[src/rtl/fan_pkg.sv]
// Shared constants and FSM encoding for the fan PWM drive.
package fan_pkg;
  localparam int DUTY_MAX = 100;
  typedef enum logic [1:0] {IDLE = 2'd0, KICK = 2'd1, RUN = 2'd2} fan_state_e;
endpackage

[src/rtl/pwm_period_cnt.sv]
// Free-running PWM period counter; period_end marks the last cycle of each period.
module pwm_period_cnt #(
  parameter  int PERIOD_CNT = 2000,
  localparam int CW         = $clog2(PERIOD_CNT)
) (
  input  logic          sys_clk,
  input  logic          sys_rst_n,
  output logic [CW-1:0] cnt,
  output logic [CW-1:0] cnt_next,
  output logic          period_end
);
  assign period_end = (cnt == CW'(PERIOD_CNT - 1));
  assign cnt_next   = period_end ? '0 : cnt + CW'(1);

  always_ff @(posedge sys_clk) begin
    if (!sys_rst_n) cnt <= '0;
    else            cnt <= cnt_next;
  end
endmodule

[src/rtl/fan_pwm_drive.sv]
// Fan PWM driver: kick-start from standstill, slew-limited duty ramp, glitch-free
// output where the threshold only changes at period boundaries.
module fan_pwm_drive
  import fan_pkg::*;
#(
  parameter int CLK_FREQ     = 50_000_000,
  parameter int PWM_FREQ     = 25_000,
  parameter int RAMP_PERIODS = 50,
  parameter int KICK_PERIODS = 250
) (
  input  logic       sys_clk,
  input  logic       sys_rst_n,
  input  logic [6:0] duty_data,
  output logic       pwm_out,
  output logic       fan_en,
  output logic [6:0] cur_duty,
  output logic       period_end,
  output logic       ramp_busy
);
  localparam int PERIOD_CNT = CLK_FREQ / PWM_FREQ;
  localparam int STEP       = PERIOD_CNT / DUTY_MAX;
  localparam int CW         = $clog2(PERIOD_CNT);
  localparam int TW         = $clog2(PERIOD_CNT + 1);
  localparam int RW         = $clog2(RAMP_PERIODS + 1);
  localparam int KW         = $clog2(KICK_PERIODS + 1);

  fan_state_e    state, state_n;
  logic [6:0]    tgt, tgt_n, duty_n;
  logic [RW-1:0] ramp_cnt, ramp_n;
  logic [KW-1:0] kick_cnt, kick_n;
  logic [TW-1:0] thresh, thresh_n, thresh_nx;
  logic [CW-1:0] cnt, cnt_next;
  logic          pwm_n;

  pwm_period_cnt #(.PERIOD_CNT(PERIOD_CNT)) u_cnt (
    .sys_clk   (sys_clk),
    .sys_rst_n (sys_rst_n),
    .cnt       (cnt),
    .cnt_next  (cnt_next),
    .period_end(period_end)
  );

  assign tgt_n     = (duty_data > 7'(DUTY_MAX)) ? 7'(DUTY_MAX) : duty_data;
  assign fan_en    = (state != IDLE);
  assign ramp_busy = (state == RUN) && (cur_duty != tgt);

  always_comb begin
    state_n = state;
    duty_n  = cur_duty;
    ramp_n  = ramp_cnt;
    kick_n  = kick_cnt;
    if (period_end) begin
      case (state)
        IDLE: if (tgt != '0) begin
          state_n = KICK;
          kick_n  = '0;
        end
        KICK: begin
          kick_n = kick_cnt + KW'(1);
          if (tgt == '0) state_n = IDLE;
          else if (kick_cnt == KW'(KICK_PERIODS - 1)) begin
            state_n = RUN;
            duty_n  = tgt;
            ramp_n  = '0;
          end
        end
        RUN: begin
          if (cur_duty == '0 && tgt == '0) begin
            state_n = IDLE;
            ramp_n  = '0;
          end else if (cur_duty == tgt) ramp_n = '0;
          else if (ramp_cnt == RW'(RAMP_PERIODS - 1)) begin
            ramp_n = '0;
            duty_n = (cur_duty < tgt) ? cur_duty + 7'd1 : cur_duty - 7'd1;
          end else ramp_n = ramp_cnt + RW'(1);
        end
        default: state_n = IDLE;
      endcase
    end
  end

  // Threshold for the coming period follows the post-decision state.
  always_comb begin
    thresh_n = '0;
    case (state_n)
      RUN:     thresh_n = TW'(duty_n) * TW'(STEP);
      KICK:    thresh_n = TW'(PERIOD_CNT);
      default: thresh_n = '0;
    endcase
  end

  assign thresh_nx = period_end ? thresh_n : thresh;
  assign pwm_n     = (TW'(cnt_next) < thresh_nx);

  always_ff @(posedge sys_clk) begin
    if (!sys_rst_n) begin
      state    <= IDLE;
      tgt      <= '0;
      cur_duty <= '0;
      ramp_cnt <= '0;
      kick_cnt <= '0;
      thresh   <= '0;
      pwm_out  <= 1'b0;
    end else begin
      state    <= state_n;
      tgt      <= tgt_n;
      cur_duty <= duty_n;
      ramp_cnt <= ramp_n;
      kick_cnt <= kick_n;
      thresh   <= thresh_nx;
      pwm_out  <= pwm_n;
    end
  end
endmodule
[config.mk]
export PLATFORM = asap7
export DESIGN_NAME = fan_pwm_drive
export DESIGN_NICKNAME = d
export VERILOG_FILES = /design/src/rtl/fan_pkg.sv /design/src/rtl/pwm_period_cnt.sv /design/src/rtl/fan_pwm_drive.sv
export SDC_FILE = /design/constraint.sdc
export NUM_CORES = 1
export LEC_CHECK = 0
export ABC_AREA = 1
export BUFFER_PORTS_ARGS = -buffer_cell BUFx2_ASAP7_75t_R
export CAP_MARGIN = 20
export CORE_MARGIN = 2
export CORE_UTILIZATION = 63
export CORNER = WC
export DETAILED_ROUTE_END_ITERATION = 8
export PLACE_DENSITY = 0.87
export SLEW_MARGIN = 20
export SYNTH_ARGS = -nofsm -noshare
export SYNTH_HDL_FRONTEND = slang
export SYNTH_SLANG_ARGS = --single-unit
[constraint.sdc]
# times in ps, capacitances in fF
create_clock -name sys_clk -period 1248 [get_ports sys_clk]
set_input_delay 0 -clock sys_clk [delete_from_list [all_inputs] [get_ports sys_clk]]
set_output_delay 0 -clock sys_clk [all_outputs]
set_load 1 [all_outputs]
**Yosys cells after proc, flatten, opt, wreduce, memory -nomap -nowiden**

Cells that the tools add are included.

- Output and inout port bits: 11
- Flip-flop bits (word level): 53
- Bits of input ports: 9
- Word-level logic and storage cells: 69

- $mul: 1
- Reductions and logical operators: 12
- Equal/unequal tests: 12
- Bitwise logic cells: 1
- Add/sub/neg operators: 5
- Muxes and demuxes: 26
- Order comparisons: 3

Operator list:

| operator | count |
|---|---|
| $mux W7 | 8 |
| $mux W6 | 5 |
| $mux W11 | 2 |
| $pmux W11 S2 | 1 |
| $pmux W8 S2 | 1 |
| $logic_not A7 Y1 | 2 |
| $pmux W7 S2 | 1 |
| $pmux W6 S2 | 1 |
| $add A11 B1 Y11 const B | 1 |
| $eq A11 B11 Y1 const B | 1 |
| $lt A11 B11 Y1 | 1 |
| $mux W2 | 5 |
| $mul A7 B3 Y9 const B | 1 |
| $add A8 B1 Y8 const B | 1 |
| $eq A8 B8 Y1 const B | 1 |
| $mux W8 | 1 |
| $add A7 B1 Y7 const B | 1 |
| $eq A7 B7 Y1 | 1 |
| $gt A7 B7 Y1 const B | 1 |
| $lt A7 B7 Y1 | 1 |
| $ne A7 B7 Y1 | 1 |
| $reduce_bool A7 Y1 | 1 |
| $sub A7 B1 Y7 const B | 1 |
| $add A6 B1 Y6 const B | 1 |
| 12 further kinds | 19 |

**Depth between registers and ports, before layout**

Gate-level depths: netlist (run 1).

- Word-level depth: 11
- Depth in mapped cells: 28
- Gate-level depth less buffers: 28

**Cells and area by module**

From an unflattened synthesis (run 1), not the netlist that was laid out.

- Cells, all modules: 522
- Area total of the unflattened synthesis: 59.516 um^2

By module, submodules not included:

| module | seq. area each (um^2) | area an instance (um^2) | instances | cells an instance |
|---|---|---|---|---|
| fan_pwm_drive | 12.247 | 49.426 | 1 | 432 |
| pwm_period_cnt | 3.208 | 10.089 | 1 | 90 |

**Worst setup path before layout (run 1)**

No wires, ideal clock.

- Path type: register to register
- Start: register cur_duty[4]
- End: register pwm_out
- Arrival: 985.7 ps
- Clock period less this slack: 1015.7 ps
- Slack: 232.3 ps
- Buffers on the path: 1
- Data required time: 1218.1 ps
- Stages on the path, launching flop included: 29
- Path through: DFFHQNx1 > BUFx6f > XNOR2x2 > NAND2x1 > NOR2x2 > NAND2x2 > NAND2x2 > FAx1 > NOR2x1 > OAI21x1 > AOI21x1 > OAI21x1 > AND2x2 > INVx1 > OAI21x1 > NAND2x1 > NOR2x1 > NAND2x1 > AND2x2 > FAx1 > INVx1 > OA21x2 > INVx1 > NAND2x1 > OAI21x1 > AOI21x1 > OAI21x1 > NOR3x1 > NOR2x2

- Word-level cells in the longest chain between the ends: 11
- Elaborated cells between the ends (all ways): 23
- Those cells by class: add/sub: 2; mul: 1; order compare: 2; eq/ne: 3; mux: 13; reduce/logical: 2

Ends and longest elaborated chain:

| what | line | RTL |
|---|---|---|
| start, declared | fan_pwm_drive.sv:16 | `output logic [6:0] cur_duty,` |
| start signal, assigned | fan_pwm_drive.sv:107 | `cur_duty <= duty_n;` |
| $sub A7 B1 Y7, or another cell as far along | fan_pwm_drive.sv:74 | `duty_n = (cur_duty < tgt) ? cur_duty + 7'd1 : cur_duty - 7'd1;` |
| $mux W7 | fan_pwm_drive.sv:74 |  |
| $mux W7 | fan_pwm_drive.sv:72 | `else if (ramp_cnt == RW'(RAMP_PERIODS - 1)) begin` |
| $mux W7 | fan_pwm_drive.sv:71 | `end else if (cur_duty == tgt) ramp_n = '0;` |
| $mux W7 | fan_pwm_drive.sv:68 | `if (cur_duty == '0 && tgt == '0) begin` |
| $pmux W7 S2 | fan_pwm_drive.sv:53 | `case (state)` |
| $mux W7 | fan_pwm_drive.sv:52 | `if (period_end) begin` |
| $mul A7 B3 Y9 | fan_pwm_drive.sv:86 | `RUN: thresh_n = TW'(duty_n) * TW'(STEP);` |
| $pmux W11 S2 * | fan_pwm_drive.sv:85 | `case (state_n)` |
| $mux W11 * | fan_pwm_drive.sv:92 | `assign thresh_nx = period_end ? thresh_n : thresh;` |
| $lt A11 B11 Y1 * | fan_pwm_drive.sv:93 | `assign pwm_n = (TW'(cnt_next) < thresh_nx);` |
| end signal, assigned | fan_pwm_drive.sv:111 | `pwm_out <= pwm_n;` |
| end, declared | fan_pwm_drive.sv:14 | `output logic pwm_out,` |

Mark *: on every way between the ends. The rest lies on a longest branch, timed or not.
A chain may end at the register's enable or synchronous reset.

**Final worst setup path (run 1)**

Same ends and word-level chain as after synthesis.

==> Implementation_results.wiki, run 1 <==
{| class="wikitable"
! Metric !! Value
|-
| Total Nets Final || roughly 630
|-
| Effective utilization at floorplan || 0.650
|-
| Placeable Area || around 100 um2
|-
| Critical Path End Type || flip-flop
|-
| Portion of the clock cycle consumed by the worst path in the final layout || 0.922
|-
| Dpl cell area || 67.4 um2
|-
| DR iter-0 viols || 87
|-
| Via count of the first global-routing pass || approximately 4.6k
|-
| Cell type with the highest occurrence count on the critical path || OAI21x1_ASAP7_75t_R
|-
| Leading cell type in the layout, fill and taps excluded || INVx1_ASAP7_75t_R
|-
| Synth-to-layout area growth || 6.45%
|-
| Fraction of final layout cells sized beyond drive strength 1 || 0.226
|-
| Number of placement rows || 37
|-
| LEAKAGE || 919 nW
|-
| Sum Neg Setup Slack || 0 ps
|-
| Aggregate routed wire length || 1200 um
|-
| RD Place Congestion || 0.610
|-
| Max stage delay on crit path || ~160 ps
|-
| Multi-input logic area || 43.6 um2
|-
| Gr usage total || 0.0753
|-
| Post-layout instance count excluding filler cells || approximately 700
|-
| Clock sink count || 53
|-
| Average instance area after synthesis || around 0.11 um2
|-
| RSZ-0062 raised after global routing || no
|-
| Max Cap Violations || 0
|-
| Number of buffers created by CTS || 5
|-
| Remaining routing DRC violations || 0
|-
| Final design area excluding fillers || 69.8 um2
|-
| DPL Wire Length || 946 um
|-
| Wire length on M3 || 631 um
|-
| Netlist area before placement || 65.5 um2
|-
| Top-level I/O count || 20
|-
| Sequential cell area || 15.5 um2
|-
| Worst hold slack after final layout || 10.2 ps
|-
| Fin. Hold Viols || 0
|-
| Critical-path top delay cell || DFFHQNx1_ASAP7_75t_R
|-
| Die height || 14.2 um
|-
| VDD IR-drop max || 0.000598 V
|-
| Routed length per placed instance || 1.72 um
|-
| Share of the synthesized area in the top cell type || 0.236
|-
| Post-layout power || slightly below 0.00007 W
|-
| Leading area contributor after synthesis || DFFHQNx1_ASAP7_75t_R
|-
| First-pass GRT wire length || about 2100 um
|-
| FMAX || 869 MHz
|-
| Number of iterations in the first detailed-routing pass || 3
|-
| Final Slew Violations || 0
|-
| Number of I/O port buffers || 19
|-
| Arrival time of the worst setup path || around 1200 ps
|-
| Clock Tree Buf Depth || 2
|-
| Post-synth top flop || DFFHQNx1_ASAP7_75t_R
|-
| Synthesized instance count || slightly below 600
|-
| Critical Path Source Type || flip-flop
|-
| Setup Viol. Count Final || 0
|-
| DR WL M4 || 119 um
|-
| Setup Crit Path Kind || flip-flop to flip-flop
|-
| Skew-Pair Late Insertion Delay || 88 ps
|-
| Worst Max-Slew Pin Slew || ~180 ps
|-
| Largest fanout on the critical path || 10
|-
| CTS H-Tree Depth || 2
|-
| Final Critical Period || 1150 ps
|-
| Number of placed instances, taps included || 666
|-
| Via density per instance || 6.91
|-
| Count of antenna diodes in the layout || 0
|-
| Die Outline Area || 202 um2
|-
| Filler cell count || slightly below 500
|-
| Status || finished clean
|-
| Power density of the placed cells || 972 mW/mm2
|-
| Clock skew || 10.9 ps
|-
| CTS resizes || 0
|-
| Remaining max-slew budget at the tightest pin || 0.452
|-
| Setup slack of the most critical reg-to-reg path || just under 100 ps
|-
| Remaining antenna violation count after routing || 0
|-
| Share of the yosys chip area belonging to registers || 0.236
|-
| Clock tree from TritonCTS || built
|-
| Vias || roughly 4.8k
|-
| Top library cells by usage in the layout, fill and taps aside || 97 x INVx1_ASAP7_75t_R, 85 x NOR2x1_ASAP7_75t_R, 53 x AOI21x1_ASAP7_75t_R, 53 x DFFHQNx1_ASAP7_75t_R, 52 x NAND2x1_ASAP7_75t_R
|-
| Worst endpoint required time || about 1300 ps
|-
| Count of synthesis-stage warnings from yosys || 1
|-
| Clock transition time at the flip-flop clock pins of the worst setup and hold paths || ~72 ps
|-
| Clock Tree Root || BUFx2_ASAP7_75t_R
|-
| Pin count of the biggest net entering global routing || 27
|-
| Min-delay worst type || primary input to flip-flop
|-
| Post-route M2 wirelength || 412 um
|-
| Ys async rst share || 0
|-
| DIE WIDTH || 14.2 um
|-
| Synthesis-stage register bit count || between 50 and 60
|-
| Post-synthesis net count || 602
|-
| Library cells used by synthesis || 37
|-
| Total setup buffers inserted after CTS || 0
|-
| Largest cells by area after synthesis || DFFHQNx1_ASAP7_75t_R 24%, NOR2x1_ASAP7_75t_R 11%, AOI21x1_ASAP7_75t_R 9.4%
|-
| Remaining Overflow, GRT || 0
|}
[path summary, 6_finish.rpt]
path                              startpoint           to  depth (start not counted)
worst min register to register   kick_cnt[3]  kick_cnt[3]                          1
worst max register to register   cur_duty[4]      pwm_out                         27
worst min-delay path            duty_data[1]       tgt[1]                          5
worst max-delay path             cur_duty[4]      pwm_out                         27
[metal layers]
metal | global-route usage | up-vias | part of all wire
M1 | - | 1943 | -
M2 | 0.168 | 2566 | 0.34
M3 | 0.163 | 272 | 0.53
M4 | 0.0149 | 34 | 0.099
M5 | 0.0161 | 2 | 0.028
M6 | 0 | 0 | 0
M7 | 0 | - | 0
[area by class of cell]
cell class | instances | share of cell area
Multi-Input combinational cell | 414 | 0.625
Inverter | 105 | 0.0688
Clock buffer | 7 | 0.00794
Clock inverter | 1 | 0.00105
Timing Repair Buffer | 43 | 0.0449
Tap cell | 74 | 0.0309
Sequential cell | 53 | 0.222
[sequential cells by signal, indices dropped and copies added (netlist names)]
name and flops:
cur_duty 7, kick_cnt 8, pwm_out 1, ramp_cnt 6
state 2, tgt 7, thresh 11, u_cnt.cnt 11
[stage by stage]
stage,setup WS [ps],utilization
after floorplan,232,-
after global placement,142,0.669
after detailed placement,117,0.669
after CTS,105,0.691
after global routing,46.1,0.691
final,97.8,0.691
[logic make-up (layout without fill, tap and decap cells)]
logic type | after synthesis | in the layout | synth area share
fa+ha+maj | 3 | 3 | 0.00935
buf+inv | 123 | 156 | 0.0990
simple gates | 241 | 241 | 0.347
xor+xnor | 15 | 15 | 0.0374
compound gates | 155 | 155 | 0.271
flops | 53 | 53 | 0.236
[critical path: cells and delay by family, from the launching register on]
kind	cells	cell delay, ps
AO/OA/AOI/OAI	8	195
flip-flops	1	157
XOR/XNOR	1	82
adder cells (fa/ha/maj)	2	187
buffers and inverters	3	62
AND/OR/NAND/NOR	13	440
[cells in the mapped netlist (3+ instances only)]
| master | n |
|---|---|
| INVx2_ASAP7_75t_R | 4 |
| OAI21x1_ASAP7_75t_R | 49 |
| AOI211x1_ASAP7_75t_R | 5 |
| OA211x2_ASAP7_75t_R | 3 |
| AOI22x1_ASAP7_75t_R | 6 |
| DFFHQNx1_ASAP7_75t_R | 53 |
| NAND2x2_ASAP7_75t_R | 5 |
| AND4x1_ASAP7_75t_R | 7 |
| FAx1_ASAP7_75t_R | 3 |
| AND5x1_ASAP7_75t_R | 4 |
| INVx1_ASAP7_75t_R | 97 |
| OR4x1_ASAP7_75t_R | 3 |
| BUFx2_ASAP7_75t_R | 12 |
| OR3x1_ASAP7_75t_R | 9 |
| AND2x2_ASAP7_75t_R | 40 |
| NOR2x1_ASAP7_75t_R | 85 |
| NAND2x1_ASAP7_75t_R | 52 |
| NAND3x1_ASAP7_75t_R | 8 |
| XOR2x2_ASAP7_75t_R | 10 |
| AO21x1_ASAP7_75t_R | 20 |
| AOI21x1_ASAP7_75t_R | 53 |
| OA21x2_ASAP7_75t_R | 15 |
| NOR2x2_ASAP7_75t_R | 4 |
| BUFx6f_ASAP7_75t_R | 5 |
| AND3x1_ASAP7_75t_R | 20 |
[what timing repair did]
item | CTS | global route
hold buffers | 22 | 1
setup endpoints to repair | 0 | 0
endpoints found under the hold margin | 25 | 1
[power by group]
part           internal (W)   total, W  switching, W
Clock            0.00000527  0.0000171     0.0000119
Combinational    0.00000389  0.0000101    0.00000547
Sequential        0.0000398  0.0000405   0.000000586
Total             0.0000490  0.0000678     0.0000179
(Power assumes the default switching activity.)
==> inputs of run 2 (changes only) <==
- CORE_UTILIZATION: 63 -> 62
- PLACE_DENSITY: 0.87 -> 0.86
- SYNTH_HIERARCHICAL: not set -> 1
- SYNTH_MINIMUM_KEEP_SIZE: not set -> 0
==> Implementation_results.wiki, run 2 <==
{| class="wikitable"
! Metric !! Value
|-
| CTS H-Tree Depth || 2
|-
| Synthesized instance count || 522
|-
| Remaining Overflow, GRT || 0
|-
| DPL Wire Length || 819 um
|-
| Min setup slack post-route || 129 ps
|-
| Comb power frac || 0.113
|-
| Final Slew Violations || 0
|-
| Clock sink count || 53
|-
| Aggregate routed wire length || ~1000 um
|-
| Library cells used by synthesis || 39
|-
| Arrival time of the worst setup path || 1187 ps
|-
| Die height || ~14 um
|-
| CTS resizes || 0
|-
| Number of I/O port buffers || 19
|-
| Fraction of power consumed by the clock network || 0.335
|-
| Min-delay worst type || primary input to flip-flop
|-
| Design internal power || 0.0000541 W
|-
| Clock transition time at the flip-flop clock pins of the worst setup and hold paths || 83 ps
|-
| Final design area excluding fillers || roughly 65 um2
|-
| Via count of the first global-routing pass || 3985
|-
| Leading cell types by count after synthesis || 85 x INVx1_ASAP7_75t_R, 60 x NOR2x1_ASAP7_75t_R, 55 x AND2x2_ASAP7_75t_R
|-
| Cell-by-cell listing of the critical path || NOR2x2 > AND2x2 > NAND3x1 > INVx2 > INVx1 > AO21x1 > NAND2x1 > AND2x2 > INVx1 > NAND2x1 > INVx1 > FAx1 > AND2x2 > OR3x1 > AO22x1 > OA21x2 > OAI21x1 > NAND2x1 > AOI21x1 > OAI21x1 > AOI21x1
|-
| Setup Viol. Count Final || 0
|-
| Status || finished clean
|-
| VDD IR-drop max || 0.000607 V
|-
| Via density per instance || about 6.6
|-
| Critical Path Source Type || flip-flop
|-
| Portion of the clock cycle consumed by the worst path in the final layout || 0.897
|-
| Number of placed instances, taps included || 599
|-
| Share of the yosys chip area belonging to registers || 0.260
|-
| Post-cts hold buffer count || 22
|-
| Skew-Pair Late Insertion Delay || 94 ps
|-
| Average instance area after synthesis || between 0.1 and 0.15 um2
|-
| Post-synth top flop || DFFHQNx1_ASAP7_75t_R
|-
| DR iter-0 viols || between 60 and 70
|-
| Count of synthesis-stage warnings from yosys || 33
|-
| Setup WS pre-CTS || 157 ps
|-
| Critical Path End Type || flip-flop
|-
| GR M3 Demand/Resource || 0.150
|-
| Critical-path top delay cell || DFFHQNx1_ASAP7_75t_R
|-
| Placeable Area || 91.9 um2
|-
| RD Place Congestion || 0.578
|-
| Final Critical Period || ~1100 ps
|-
| RSZ-0062 raised after global routing || no
|-
| Die Outline Area || about 190 um2
|-
| Max Cap Violations || 0
|-
| Clock Tree Buf Depth || 2
|-
| Gr usage total || 0.0669
|-
| Remaining max-slew budget at the tightest pin || 0.401
|-
| Number of buffers created by CTS || 5
|-
| Remaining antenna violation count after routing || 0
|-
| M2 Usage GRT || 0.145
|-
| Total setup buffers inserted after CTS || 0
|-
| Leading area contributor after synthesis || DFFHQNx1_ASAP7_75t_R
|-
| Largest fanout on the critical path || 19
|-
| Switching fraction of total power || 0.254
|-
| Synthesis-stage register bit count || 53
|-
| Fin. Hold Viols || 0
|-
| Top library cells by usage in the layout, fill and taps aside || 85 x INVx1_ASAP7_75t_R, 60 x NOR2x1_ASAP7_75t_R, 55 x AND2x2_ASAP7_75t_R
|-
| Ys async rst share || 0
|-
| Power density of the placed cells || 1140 mW/mm2
|-
| Netlist area before placement || 59.5 um2
|-
| FMAX || 894 MHz
|-
| Top-level I/O count || 20
|-
| Fraction of final layout cells sized beyond drive strength 1 || 0.285
|-
| Total Nets Final || 571
|-
| Leading cell type in the layout, fill and taps excluded || INVx1_ASAP7_75t_R
|-
| DIE WIDTH || roughly 14 um
|-
| Sum Neg Setup Slack || 0 ps
|-
| Number of placement rows || 35
|-
| Max stage delay on crit path || 126 ps
|-
| Clock tree from TritonCTS || built
|-
| Largest cells by area after synthesis || DFFHQNx1_ASAP7_75t_R 26%, NOR2x1_ASAP7_75t_R 8.8%, AND2x2_ASAP7_75t_R 8.1%
|-
| Sw Pwr || 0.0000187 W
|-
| Routed length per placed instance || 1.65 um
|-
| Worst Max-Slew Pin Slew || 192 ps
|-
| Remaining routing DRC violations || 0
|-
| Sequential fraction of design power || 0.551
|-
| Post-synthesis net count || 533
|-
| Most numerous cell in the Yosys netlist || INVx1_ASAP7_75t_R
|-
| Synth-to-layout area growth || 8.89%
|-
| Clock skew || 13.1 ps
|-
| Count of antenna diodes in the layout || 0
|-
| Number of iterations in the first detailed-routing pass || 3
|-
| LEAKAGE || 874 nW
|-
| Post-layout instance count excluding filler cells || 631
|-
| First-pass GRT wire length || between 1500 and 2000 um
|-
| Vias || approximately 4.2k
|-
| Effective utilization at floorplan || 0.648
|-
| M4 track utilization from global routing || 0.0121
|-
| Worst endpoint required time || 1316 ps
|-
| Share of the synthesized area in the top cell type || 0.260
|-
| Largest registers in the final layout || thresh x11, u_cnt/cnt x11, kick_cnt x8
|-
| Pin count of the biggest net entering global routing || 30
|-
| Setup Crit Path Kind || flip-flop to flip-flop
|-
| Clock Tree Root || BUFx2_ASAP7_75t_R
|-
| Dpl cell area || 61.8 um2
|-
| Most congested layer reported by global routing || M3
|}
## run 2: cell types whose count changed after synthesis, sizes merged, moves of 5 or more
| cell | before | now |
|---|---|---|
| OAI21 | 49 | 32 |
| AOI21 | 53 | 36 |
| NOR2 | 89 | 66 |
| BUF | 18 | 12 |
| OA21 | 15 | 10 |
| NOR3 | 1 | 9 |
| INV | 105 | 94 |
| AND2 | 40 | 56 |
## run 2: final timing paths
check	start	endpoint	slack, ps	depth (start not counted)
worst max-delay path	u_cnt/cnt[0]	pwm_out	129	21
worst min-delay path	sys_rst_n	pwm_out	4	4
worst max register to register	u_cnt/cnt[0]	pwm_out	129	21
worst min register to register	thresh[0]	thresh[0]	91	2
## run 2: layout make-up
| type | count | area, um2 |
|---|---|---|
| multi-input cells | 363 | 38.5 |
| fillers | 457 | 27.0 |
| flip-flops and latches | 53 | 15.5 |
| inverters | 94 | 4.43 |
| repair buffers | 43 | 3.13 |
| well taps | 70 | 2.04 |
| clock buffers | 6 | 0.802 |
| clock inverters | 2 | 0.423 |
## run 2: cells by family (layout without fill, tap and decap cells)
kind of cell | Yosys count | after routing | synth area share
compound gates | 111 | 111 | 0.209
xor+xnor | 17 | 17 | 0.0465
fa+ha+maj | 6 | 6 | 0.0157
buf+inv | 106 | 145 | 0.0931
flops | 53 | 53 | 0.260
simple gates | 229 | 229 | 0.376
## run 2: metal layers
layer | vias up | routed length, um
M6 | 0 | 0
M4 | 23 | 86
M1 | 1711 | -
M7 | - | 0
M3 | 231 | 547
M2 | 2198 | 380
M5 | 0 | 23
## run 2: per-stage QoR
step | util | hold WS (ps) | total power [W]
floorplan | - | 3.88 | 0.0000485
global route | 0.706 | 0.954 | 0.0000756
CTS | 0.704 | 1.98 | 0.0000736
finish | 0.706 | 3.91 | 0.0000737
detailed placement | 0.673 | 39.6 | 0.0000494
global placement | 0.673 | 39.3 | 0.0000493
## run 2: critical path: cells and delay by family, from the launching register on
family | cells | cell delay, ps
adder cells (fa/ha/maj) | 1 | 106
buffers and inverters | 4 | 227
AND/OR/NAND/NOR | 9 | 362
AO/OA/AOI/OAI | 7 | 266
flip-flops | 1 | 126
## run 2: power groups by stage
| stage | Clock, W | Combinational [W] | Sequential (W) |
|---|---|---|---|
| after detailed placement | 0 | 0.00000725 | 0.0000422 |
| final | 0.0000247 | 0.00000836 | 0.0000406 |
| after global placement | 0 | 0.00000711 | 0.0000422 |
| after global routing | 0.0000262 | 0.00000867 | 0.0000407 |
| after CTS | 0.0000248 | 0.00000818 | 0.0000406 |
| after floorplan | 0 | 0.00000644 | 0.0000421 |
